## config.mk

```make
export PLATFORM = asap7
export DESIGN_NAME = decoder_2to4_reg
export DESIGN_NICKNAME = d
export VERILOG_FILES = /design/src/rtl/decoder_2to4_reg_pkg.sv /design/src/rtl/onehot_dec2to4.sv /design/src/rtl/decoder_2to4_reg.sv
export SDC_FILE = /design/constraint.sdc
export NUM_CORES = 1
export LEC_CHECK = 0
export BUFFER_PORTS_ARGS = -buffer_cell BUFx2_ASAP7_75t_R
export CAP_MARGIN = 20
export CORE_UTILIZATION = 25
export CORNER = TC
export CTS_CLUSTER_SIZE = 30
export DETAILED_ROUTE_END_ITERATION = 6
export PLACE_DENSITY = 0.54
export SLEW_MARGIN = 30
export SYNTH_ARGS = -nofsm -noshare
export SYNTH_HDL_FRONTEND = slang
export SYNTH_SLANG_ARGS = --single-unit
```

## constraint.sdc

```tcl
# times in ps, capacitances in fF
create_clock -name clk -period 350 [get_ports clk]
set_input_delay 35 -clock clk [delete_from_list [all_inputs] [get_ports clk]]
set_output_delay 35 -clock clk [all_outputs]
set_load 1 [all_outputs]
```

## src/rtl/decoder_2to4_reg_pkg.sv

```systemverilog
// Shared types and widths for the registered 2-to-4 decoder.
package decoder_2to4_reg_pkg;

  localparam int unsigned IDX_W    = 2;
  localparam int unsigned ONEHOT_W = 4;

  // Output register occupancy: EMPTY means y holds nothing, FULL means y is valid.
  typedef enum logic {
    EMPTY = 1'b0,
    FULL  = 1'b1
  } state_e;

endpackage : decoder_2to4_reg_pkg

```

## src/rtl/onehot_dec2to4.sv

```systemverilog
// Combinational index-to-one-hot decode.
module onehot_dec2to4
  import decoder_2to4_reg_pkg::*;
(
  input  logic [IDX_W-1:0]    idx_i,
  output logic [ONEHOT_W-1:0] onehot_o
);

  // Map each index to its single set bit.
  always_comb begin
    onehot_o = '0;
    unique case (idx_i)
      2'd0: onehot_o = 4'b0001;
      2'd1: onehot_o = 4'b0010;
      2'd2: onehot_o = 4'b0100;
      2'd3: onehot_o = 4'b1000;
      default: onehot_o = '0;
    endcase
  end

endmodule : onehot_dec2to4

```

## src/rtl/decoder_2to4_reg.sv

```systemverilog
// One-entry valid/ready pipeline stage that registers the one-hot decode of an
// encoded index, and tracks which indices were seen and how many were accepted.
module decoder_2to4_reg
  import decoder_2to4_reg_pkg::*;
#(
  parameter int unsigned CNT_W = 8
) (
  input  logic                clk,
  input  logic                rst_n,
  input  logic [IDX_W-1:0]    a_i,
  input  logic                valid_i,
  output logic                in_ready_o,
  output logic [ONEHOT_W-1:0] y_o,
  output logic                out_valid_o,
  input  logic                out_ready_i,
  input  logic                clr_i,
  output logic [ONEHOT_W-1:0] seen_mask_o,
  output logic [CNT_W-1:0]    evt_cnt_o
);

  state_e              state_q, state_d;
  logic [ONEHOT_W-1:0] y_q, y_d;
  logic [ONEHOT_W-1:0] seen_q, seen_d;
  logic [CNT_W-1:0]    cnt_q, cnt_d;

  logic [ONEHOT_W-1:0] dec_onehot;
  logic                in_xfer;
  logic                out_xfer;

  onehot_dec2to4 u_dec (
    .idx_i    (a_i),
    .onehot_o (dec_onehot)
  );

  // Handshake: the register can take a new value when empty or when it is
  // being drained in the same cycle.
  always_comb begin
    in_ready_o  = (state_q == EMPTY) | out_ready_i;
    out_valid_o = (state_q == FULL);
    in_xfer     = valid_i & in_ready_o;
    out_xfer    = out_valid_o & out_ready_i;
  end

  // Next state of the output register and the bookkeeping counters.
  always_comb begin
    state_d = state_q;
    y_d     = y_q;
    if (in_xfer) begin
      state_d = FULL;
      y_d     = dec_onehot;
    end else if (out_xfer) begin
      state_d = EMPTY;
      y_d     = '0;
    end

    // Clear acts first so a same-cycle transfer is still recorded.
    seen_d = clr_i ? '0 : seen_q;
    cnt_d  = clr_i ? '0 : cnt_q;
    if (in_xfer) begin
      seen_d = seen_d | dec_onehot;
      cnt_d  = cnt_d + CNT_W'(1);
    end
  end

  // All state, asynchronously reset.
  always_ff @(posedge clk or negedge rst_n) begin
    if (!rst_n) begin
      state_q <= EMPTY;
      y_q     <= '0;
      seen_q  <= '0;
      cnt_q   <= '0;
    end else begin
      state_q <= state_d;
      y_q     <= y_d;
      seen_q  <= seen_d;
      cnt_q   <= cnt_d;
    end
  end

  assign y_o         = y_q;
  assign seen_mask_o = seen_q;
  assign evt_cnt_o   = cnt_q;

endmodule : decoder_2to4_reg

```

[Yosys cells after proc, flatten, opt, wreduce, memory -nomap -nowiden]
Index checks and enable logic that the tools add are counted.
W data, S select, Z words.
Word-level totals
  register bits after elaboration: 17
  latch bits: 0
  RAM bits: 0
  bits in read-only memories: 0
  bits of input ports: 7
  logic and storage cells: 24
  memories kept: 0
Operators by class
  $add $sub $neg: 1
  multiply operators: 0
  divide/modulo/power cells: 0
  magnitude comparators: 0
  equal/unequal tests: 3
  shifts and indexed selects: 0
  multiplexer cells: 9
  bitwise logic cells: 5
  reductions and logical operators: 2
Operators by type and width (number)
  $mux W4: 4
  $mux W8: 2
  $pmux W4 S4: 1
  $add A8 B1 Y8 const B: 1
  $eq A2 B2 Y1 const B: 2
  $or A4 B4 Y4: 1
  $and A1 B1 Y1: 2
  $eq A2 B1 Y1 const B: 1
  $logic_not A2 Y1: 1
  $mux W1: 2
  $reduce_bool A2 Y1: 1
  $not A1 Y1: 1
  $or A1 B1 Y1: 1

[Logic depth before layout (Yosys ltp)]
Gate-level depths: netlist of run 1.
  depth after elaboration: 4
  gate-level depth with buffers: 5
  gate-level depth less buffers: 4

[By module]
Synthesis of run 1 repeated with hierarchy kept, for this count alone.
Second synthesis, totals
  cell total of the unflattened synthesis: 96
  area total of the unflattened synthesis: 13.822 µm²
By module, submodules not included
  decoder_2to4_reg: times used 1, cells each 91, area each 13.355 µm², sequential area each 6.444 µm²
  onehot_dec2to4: times used 1, cells each 5, area each 0.467 µm², sequential area each 0.000 µm²

[Worst setup path after synthesis of run 1]
No wires, ideal clock.
  path kind: register to register
  from: reg cnt_q[0] (netlist: evt_cnt_o[0])
  to: reg cnt_q[6] (netlist: evt_cnt_o[6])
  library setup time: 18.6 ps
  data arrival time: 199.0 ps
  required time: 331.4 ps
  setup slack: 132.4 ps
  stages on the path, launching flop included: 5
  buffers on the path: 0
  path through: DFFASRHQNx1 -> OR3x1 -> OR5x1 -> XNOR2x1 -> AND2x4
Between the ends
  longest elaborated chain between the ends: 3
RTL lines
  from (decl): line decoder_2to4_reg.sv:24  | logic [CNT_W-1:0] cnt_q, cnt_d;
  from (signal assigned): line decoder_2to4_reg.sv:76  | cnt_q <= cnt_d;
  $mux W8: line decoder_2to4_reg.sv:58  | cnt_d = clr_i ? '0 : cnt_q;
  $add A8 B1 Y8: line decoder_2to4_reg.sv:61  | cnt_d = cnt_d + CNT_W'(1);
  $mux W8: line decoder_2to4_reg.sv:59  | if (in_xfer) begin
  net cnt_d[6]: line decoder_2to4_reg.sv:24
The timed path passes the listed nets, and every way through them passes these cells.
A chain may end at the register's enable or synchronous reset.

[Final worst setup path of run 1]
  from: reg state_q (netlist: out_valid_o)
  to: out in_ready_o
Between the ends
  longest elaborated chain between the ends: 2
RTL lines
  from (decl): line decoder_2to4_reg.sv:21  | state_e state_q, state_d;
  from (signal assigned): line decoder_2to4_reg.sv:73  | state_q <= state_d;
  $not A1 Y1: line decoder_2to4_reg.sv:38  | in_ready_o = (state_q == EMPTY) | out_ready_i;
  $or A1 B1 Y1: line decoder_2to4_reg.sv:38
  to (decl): line decoder_2to4_reg.sv:12  | output logic in_ready_o,
Every way passes these cells.

==> impl_metrics.yaml, run 1 <==
run_status:
  outcome: "finished clean"
pwr:
  internal_power_mw: 0.0617
  finalPower_mw: 0.0936
  netSwitchingFraction: 0.341
  p_per_area_mw_per_mm2: 5650
  p_clk_frac: 0.313
  p_leak_nw: 10.9
  ir_drop_uv: 1470
  seq_power_share: 0.462
  p_switching_mw: 0.0319
  comb_power_share: 0.225
timing:
  slew_headroom: 0.758
  holdWs_ps: 8.42
  finalCriticalPeriod_ps: 236
  finalMaxSlewViolations: 0
  clock_skew_ps: 2.68
  setup_tns_ps: 0
  fmax_ghz: 4.24
  fin_crit_sh: 0.673
  final-hold-violation-count: 0
  setup_slack_ps: 114
  worst_slew_pin_slew_ps: 77.4
  finalSetupViolCount: 0
  grt_setup_unrepaired: "no"
setup_path:
  reg2regPathDepth: 4
  ff2ff_setup_slack_ps: 123
  reg2reg_to: "evt_cnt_o[6]"
  crit_arrival_ps: 201
  critPathTopFamily: "flip-flops"
  worstReg2RegStart: "evt_cnt_o[0]"
  critPathLaunchType: "flip-flop"
  critPathCaptureType: "primary output"
  crit_type: "flip-flop to primary output"
  path_cells: "NOR2x1 > INVx1 > BUFx2"
  cp_num_buf_inv: 2
  max_stage_delay_ps: 82
  slowest_stage: "DFFASRHQNx1"
  worstPathMaxFanout: 6
  worstPathRequired_ps: 315
yosys:
  synthAdderAreaFrac: 0
  yosysSeqAreaShare: 0.518
  synth-simple-area-share: 0.174
  synth_xor_area_frac: 0.0821
  synth_comb_area_leader: "simple AND/OR/NAND/NOR gates"
  syn_avg_cell_area_um2: 0.146
  syn_area_um2: 12.4
  yosys.cell_types.count: 20
  ys_seq_elements: 17
  synth-compound-area-share: 0.134
  ys_warn_count: 1
  syn_inst: 85
  async_flop_share: 1.00
  synth_ff_type: "DFFASRHQNx1"
floorplan:
  fp.coreArea_um2: 47.4
  die_y_um: 9.05
  io_pins: 25
  start_util: 0.262
  die_x_um: 9.05
  dieArea_um2: 82.0
  rows: 25
route:
  route.detailed.wl_per_inst_um: 1.32
  drcViolationCount: 0
  viasPerCell: 4.93
  wl_m3_um: 102
  vias: 883
  dr.pass1.iters: 2
  route.m4.wl_um: 31
  drt_iter0_drc: 6
  wl_m2_um: 97
  ant_nets: 0
  finalWirelength_um: 236
layout:
  drive_above_1_share: 0.318
  num-fill-cells: 242
  nets: 137
  multi_input_area_um2: 4.84
  syn2layout_area_growth_pct: 33.2
  final_common_cell: "BUFx2"
  stdcell_area_um2: 16.6
  mostFrequentLayoutCells: "BUFx2, INVx1, DFFASRHQNx1, TIEHIx1, AO32x1"
  stdcell_count: 179
  regArea_um2: 6.44
  final_util: 0.350
  n_antenna_cell: 0
clock_network:
  post_cts_resized: 0
  path_clk_slew_ps: 30
  postCtsSetupBuffers: 0
  h-tree-depth: 1
  clockRootBuffer: "BUFx2"
  cts.sinks: 17
  ctsHoldBuffers: 1
  cts_tree: "built"
  cts_buffer_depth: 2
  cts_buffers: 3
  clock_latency_ps: 43
global_route:
  grt_pass1_vias: 813
  grt_pass1_wl_um: 389
  grt-ovfl-total: 0
  grt_usage: 0.0384
  grt_max_degree: 18
worst_hold_path:
  hold_path_class: "input port to asynchronous set/reset pin"
placement:
  dp_cells: 174
  hpwl_um: 186
  globalplace.congestion: 0.507
  port_buffers: 24
  dp_slack_ps: 126
  dpl-instance-area_um2: 16.2
flow_run:
  maxCapViolCount: 0
-- power by group through the flow --
stage	combinational (mW)	sequential [mW]	clock, mW
floorplan	0.0130	0.0442	0
global placement	0.0209	0.0444	0
detailed placement	0.0210	0.0445	0
CTS	0.0213	0.0433	0.0304
global route	0.0224	0.0435	0.0314
finish	0.0210	0.0433	0.0293
-- synth_stat cells, types with 2 or more instances --
cell type    number  area share
OR4x1             2       0.016
AO21x1            5       0.035
OAI21x1           2       0.019
XNOR2x2           2       0.026
AND3x1            2       0.014
OR2x2             2       0.014
OR3x1             3       0.021
AND2x2            4       0.028
NOR2x1            6       0.042
AO32x1            7       0.066
INVx1            22       0.077
XNOR2x1           4       0.056
DFFASRHQNx1      17        0.52
-- flip-flops by register name, summed over array words and instances (netlist names) --
name         flops
y_o              4
seen_mask_o      4
evt_cnt_o        8
out_valid_o      1
-- cell type report --
type,instances,share of cell area
tie cells,17,0.0449
multi-input cells,44,0.292
repair buffers,25,0.110
clock buffers,4,0.0176
inverters,22,0.0581
well taps,50,0.0880
flip-flops and latches,17,0.389
-- cell families (layout without fill, tap and decap cells) --
logic type | count (synthesis) | after routing
DFF | 17 | 17
other | 1 | 17
AOI/OAI and AO/OA | 15 | 15
and+or+nand+nor | 23 | 23
buffers and inverters | 23 | 51
xor gates and xnor gates | 6 | 6
-- metal layers --
| layer | vias up | track usage | part of all wire |
|---|---|---|---|
| M1 | 341 | - | - |
| M2 | 476 | 0.0886 | 0.41 |
| M3 | 58 | 0.0662 | 0.43 |
| M4 | 8 | 0.0274 | 0.13 |
| M5 | 0 | 0.00758 | 0.021 |
| M6 | 0 | 0 | 0 |
| M7 | - | 0 | 0 |
-- how the worst max path moves through the flow --
stage,endpoint,from,cells past startpoint,slack (ps)
6_report,in_ready_o,out_valid_o,3,114
5_1_grt,in_ready_o,out_valid_o,3,106
2_1_floorplan,evt_cnt_o[6],evt_cnt_o[0],4,132
4_1_cts,in_ready_o,out_valid_o,3,111
3_5_place_dp,evt_cnt_o[6],evt_cnt_o[0],4,126
3_3_place_gp,evt_cnt_o[6],evt_cnt_o[0],4,130
No activity file was read; power rests on OpenSTA's default activity.
==> inputs of run 2 (changes only) <==
- ABC_AREA: default -> 1
- PLACE_DENSITY: 0.54 -> 0.55
- clock period: 350 -> 205 ps (I/O delays scaled with it)
==> impl_metrics.yaml, run 2 <==
clock_network:
  clock_latency_ps: 46
  cts_buffers: 3
  cts.sinks: 17
  clockRootBuffer: "BUFx2"
  cts_tree: "built"
  path_clk_slew_ps: 33
  h-tree-depth: 1
  cts_buffer_depth: 2
yosys:
  syn_avg_cell_area_um2: 0.140
  synth_top_cells_by_count: "INVx1, DFFASRHQNx1, NOR2x1"
  synth_ff_type: "DFFASRHQNx1"
  ys_seq_elements: 17
  synth_top_area_share: 0.466
  yosysMostFrequentCell: "INVx1"
  async_flop_share: 1.00
  ys_warn_count: 1
  syn_inst: 99
  syn_area_um2: 13.8
  netlist_top_cells_area: "DFFASRHQNx1, INVx1, NOR2x1"
  yosysSeqAreaShare: 0.466
  yosys.area.top_type: "DFFASRHQNx1"
  yosys.cell_types.count: 22
layout:
  regArea_um2: 6.44
  multi_input_area_um2: 6.08
  final_util: 0.358
  n_antenna_cell: 0
  final_common_cell: "BUFx2"
  drive_above_1_share: 0.353
  num-fill-cells: 297
  largest_reg_flops: 8
  mostFrequentLayoutCells: "BUFx2, INVx1, DFFASRHQNx1, TIEHIx1, NOR2x1"
  syn2layout_area_growth_pct: 39.4
  nets: 161
floorplan:
  fp.coreArea_um2: 53.9
  io_pins: 25
  die_x_um: 9.44
  start_util: 0.257
  die_y_um: 9.44
  dieArea_um2: 89.1
  rows: 27
pwr:
  p_clk_frac: 0.363
  ir_drop_uv: 2350
  comb_power_share: 0.246
  p_per_area_mw_per_mm2: 9740
  seq_power_share: 0.391
  netSwitchingFraction: 0.329
  p_switching_mw: 0.0617
  finalPower_mw: 0.188
  internal_power_mw: 0.126
  p_leak_nw: 13.3
timing:
  finalMaxSlewViolations: 0
  fmax_ghz: 5.04
  fin_crit_sh: 0.968
  worst_slew_pin_slew_ps: 77.0
  finalCriticalPeriod_ps: 198
  slew_headroom: 0.759
  clock_skew_ps: 4.37
  final-hold-violation-count: 0
  grt_setup_unrepaired: "yes"
  finalSetupViolCount: 0
setup_path:
  reg2regPathDepth: 5
  critPathLaunchType: "flip-flop"
  slowest_stage: "DFFASRHQNx1"
  reg2reg_to: "evt_cnt_o[5]"
  cpMostUsedCell: "BUFx3"
  crit_arrival_ps: 178
  crit_type: "flip-flop to primary output"
  worstPathMaxFanout: 3
  path_cells: "BUFx3 > INVx3 > NAND2x1 > BUFx3"
  ff2ff_setup_slack_ps: 10
  worstPathRequired_ps: 185
  worstReg2RegStart: "evt_cnt_o[3]"
  critPathCaptureType: "primary output"
  max_stage_delay_ps: 69
worst_hold_path:
  hold_path_class: "input port to flip-flop"
  holdCritStartpoint: "out_ready_i"
  holdPathEnd: "out_valid_o"
  holdPathStages: 3
route:
  dr.pass1.iters: 3
  drcViolationCount: 0
  vias: 974
  drt_iter0_drc: 10
  finalWirelength_um: 263
  route.detailed.wl_per_inst_um: 1.27
  ant_nets: 0
  viasPerCell: 4.71
placement:
  hpwl_um: 208
  port_buffers: 24
  globalplace.congestion: 0.557
flow_run:
  maxCapViolCount: 0
global_route:
  grt_pass1_wl_um: 437
  grt_max_degree: 18
  grt_pass1_vias: 972
  grt-ovfl-total: 0
  grt_usage: 0.0388
run_status:
  outcome: "finished clean"
==> run 2: changes by cell type in the layout (fill, tap and decap cells not counted), moves of 3 or more <==
| cell | change |
|---|---|
| NOR3x1 | +3 |
| AO21x1 | +4 |
| NOR2x1 | +4 |
| XNOR2x1 | -4 |
| NAND2x1 | +6 |
| AND2x2 | -3 |
| XOR2x2 | +3 |
| AND3x1 | +3 |
| AO32x1 | -7 |
| NAND3x1 | +4 |
| BUFx3 | +8 |
| OR3x1 | -3 |
==> run 2: cell families after synthesis <==
logic type / after synthesis / synth area share
other: 1 / 0.00316
AOI/OAI and AO/OA: 15 / 0.109
and+or+nand+nor: 34 / 0.274
buffers and inverters: 28 / 0.101
DFF: 17 / 0.466
xor gates and xnor gates: 4 / 0.0474
==> run 2: timing repair <==
item                                    in CTS  in global routing
setup buffers                                2                  1
resized for setup                            1                  2
pin swaps                                    0                  1
endpoints found under the setup margin       2                  2
hold buffers                                 3                  0
hold endpoints to repair                    18                  0
==> run 2: critical path, delay by kind of cell (launching register included) <==
| family | cells | cell delay, ps |
|---|---|---|
| flip-flops | 1 | 69 |
| AND/OR/NAND/NOR | 1 | 8 |
| buffers and inverters | 3 | 54 |
==> run 2: how the worst max path moves through the flow <==
| stage | slack (ps) | cells after the start | startpoint | endpoint |
|---|---|---|---|---|
| 2_1_floorplan | -8 | 5 | out_valid_o | evt_cnt_o[6] |
| 3_3_place_gp | 15 | 5 | evt_cnt_o[1] | evt_cnt_o[5] |
| 3_5_place_dp | 9 | 5 | evt_cnt_o[1] | evt_cnt_o[5] |
| 4_1_cts | 3 | 3 | evt_cnt_o[0] | evt_cnt_o[0] |
| 5_1_grt | -0.2 | 4 | out_valid_o | in_ready_o |
| 6_report | 7 | 4 | out_valid_o | in_ready_o |
==> run 2: final cells by class <==
cell class | count | area share
clock buffers | 4 | 0.0219
inverters | 27 | 0.0665
multi-input cells | 53 | 0.315
flip-flops and latches | 17 | 0.334
well taps | 54 | 0.0816
tie cells | 17 | 0.0385
repair buffers | 35 | 0.142
==> run 2: stage by stage <==
step,std cells,setup slack [ps],setup TNS [ps],hold WS (ps),cell area (um^2)
2_1_floorplan,115,-7.61,-17.6,-0.663,14.7
3_3_place_gp,197,14.6,0,33.2,18.3
3_5_place_dp,197,9.30,0,34.1,18.3
4_1_cts,206,2.98,0,1.43,19.2
5_1_grt,207,-0.235,-0.235,2.50,19.3
6_report,207,6.56,0,2.87,19.3
==> run 2: power by group through the flow <==
stage	combinational (mW)	sequential, mW	clock (mW)
2_1_floorplan	0.0252	0.0760	0
3_3_place_gp	0.0423	0.0759	0
3_5_place_dp	0.0427	0.0759	0
4_1_cts	0.0446	0.0737	0.0695
5_1_grt	0.0492	0.0737	0.0718
6_report	0.0461	0.0734	0.0683
==> run 2: layer usage <==
layer  GRT usage  vias to the layer above  wire length (um)
M1             -                      385                 -
M6             0                        0                 0
M3        0.0845                       41               138
M2        0.0723                      529                89
M4        0.0111                       19                17
M7             0                        -                 0
M5        0.0203                        0                17
==> inputs of run 3 (changes only) <==
- CTS_BUF_LIST: default -> BUFx4_ASAP7_75t_R BUFx8_ASAP7_75t_R BUFx16f_ASAP7_75t_R
==> impl_metrics.yaml, run 3 (same netlist as run 2, synthesis figures left out) <==
run_status:
  outcome: "finished clean"
layout:
  nets: 165
  mostFrequentLayoutCells: "BUFx2, INVx1, DFFASRHQNx1, TIEHIx1, BUFx3"
  syn2layout_area_growth_pct: 42.5
  drive_above_1_share: 0.382
  final_common_cell: "BUFx2"
  largest_reg_flops: 8
  n_antenna_cell: 0
route:
  ant_nets: 0
  drt_iter0_drc: 10
  dr.pass1.iters: 5
  drcViolationCount: 0
  viasPerCell: 4.71
  vias: 993
  route.detailed.wl_per_inst_um: 1.26
  finalWirelength_um: 265
clock_network:
  clock_latency_ps: 52
  cts_tree: "built"
  cts_buffer_depth: 2
  h-tree-depth: 1
  path_clk_slew_ps: 20
  cts_buffers: 3
  cts.sinks: 17
  clockRootBuffer: "BUFx4"
timing:
  setup_slack_ps: 5.01
  finalSetupViolCount: 0
  finalMaxSlewViolations: 0
  clock_skew_ps: 3.03
  fmax_ghz: 5.00
  holdWs_ps: 5.78
  final-hold-violation-count: 0
  fin_crit_sh: 0.976
  slew_headroom: 0.761
  finalCriticalPeriod_ps: 200
  worst_slew_pin_slew_ps: 76.6
pwr:
  ir_drop_uv: 2290
  p_switching_mw: 0.0622
  p_per_area_mw_per_mm2: 9260
  comb_power_share: 0.266
  p_leak_nw: 13.7
  p_clk_frac: 0.330
  netSwitchingFraction: 0.341
  seq_power_share: 0.404
  internal_power_mw: 0.120
placement:
  globalplace.congestion: 0.557
  hpwl_um: 208
  dp_slack_ps: 9.30
  port_buffers: 24
setup_path:
  path_cells: "INVx2 > BUFx2"
  slowest_stage: "DFFASRHQNx1"
  worstPathMaxFanout: 4
  critPathLaunchType: "flip-flop"
  critPathCaptureType: "primary output"
  crit_arrival_ps: 179
  crit_type: "flip-flop to primary output"
  max_stage_delay_ps: 74
  cp_num_buf_inv: 2
  worstPathRequired_ps: 185
  critPathTopFamily: "flip-flops"
  ff2ff_setup_slack_ps: 6
floorplan:
  dieArea_um2: 89.1
  start_util: 0.257
  die_x_um: 9.44
  rows: 27
  io_pins: 25
  fp.coreArea_um2: 53.9
  die_y_um: 9.44
global_route:
  grt_pass1_vias: 1006
  grt_usage: 0.0396
  grt-ovfl-total: 0
  grt_pass1_wl_um: 444
  grt_max_degree: 18
worst_hold_path:
  hold_path_class: "input port to asynchronous set/reset pin"
flow_run:
  maxCapViolCount: 0
==> run 3: changes by cell type in the layout (fill, tap and decap cells not counted), moves of 2 or more <==
cell and delta:
BUFx3 +3, INVx2 +2, BUFx2 -2, BUFx4 +3
==> run 3: power groups by stage <==
stage               sequential [mW]  combinational [mW]  clock [mW]
detailed placement           0.0759              0.0427           0
CTS                          0.0737              0.0473      0.0624
floorplan                    0.0760              0.0252           0
global route                 0.0740              0.0517      0.0643
global placement             0.0759              0.0423           0
finish                       0.0737              0.0486      0.0603
==> run 3: final timing paths <==
| path | from | endpoint | cells past startpoint |
|---|---|---|---|
| setup / recovery | evt_cnt_o[2] | evt_cnt_o[2] | 2 |
| hold / removal | rst_n | evt_cnt_o[5] | 3 |
| setup reg to reg | out_valid_o | evt_cnt_o[7] | 7 |
| hold reg to reg | y_o[2] | y_o[2] | 2 |
| max in group asynchronous | rst_n | evt_cnt_o[0] | 3 |
| min in group clk | a_i[0] | y_o[1] | 3 |
==> run 3: worst reg2reg max path, stage delays in order, from the launching register on <==
cell	delay [ps]
DFFASRHQNx1	64
BUFx3	24
OAI21x1	14
BUFx6f	24
INVx4	14
NAND3x2	20
OAI21x1	12
NAND2x1	12
==> run 3: per-layer routing <==
metal  GRT usage  vias to the layer above  routed length [um]
M4        0.0111                       22                  18
M2        0.0727                      534                  88
M6             0                        0                   0
M5        0.0217                        0                  18
M7             0                        -                   0
M3        0.0863                       45                 139
M1             -                      392                   -
==> run 3: area by class of cell <==
type | count | area, um^2
repair buffers | 39 | 3.08
clock buffers | 3 | 0.306
clock inverters | 1 | 0.0583
inverters | 27 | 1.30
multi-input cells | 53 | 6.21
fillers | 304 | 34.2
tie cells | 17 | 0.744
well taps | 54 | 1.57
flip-flops and latches | 17 | 6.44
==> run 3: what timing repair did <==
item,in CTS,in global routing
hold buffers,4,0
resized for setup,1,4
setup buffers,4,2
pin swaps,0,0
endpoints found under the setup margin,3,3
cloned,0,0
hold endpoints to repair,18,0
==> run 3: metrics by stage <==
stage          instances   util  instance area (um^2)  power [mW]  setup TNS, ps
2_1_floorplan        115      -                  14.7       0.101          -17.6
3_3_place_gp         197  0.340                  18.3       0.118              0
3_5_place_dp         197  0.340                  18.3       0.119              0
4_1_cts              209  0.359                  19.4       0.183              0
5_1_grt              211  0.366                  19.7       0.190        -0.0683
6_report             211  0.366                  19.7       0.183              0
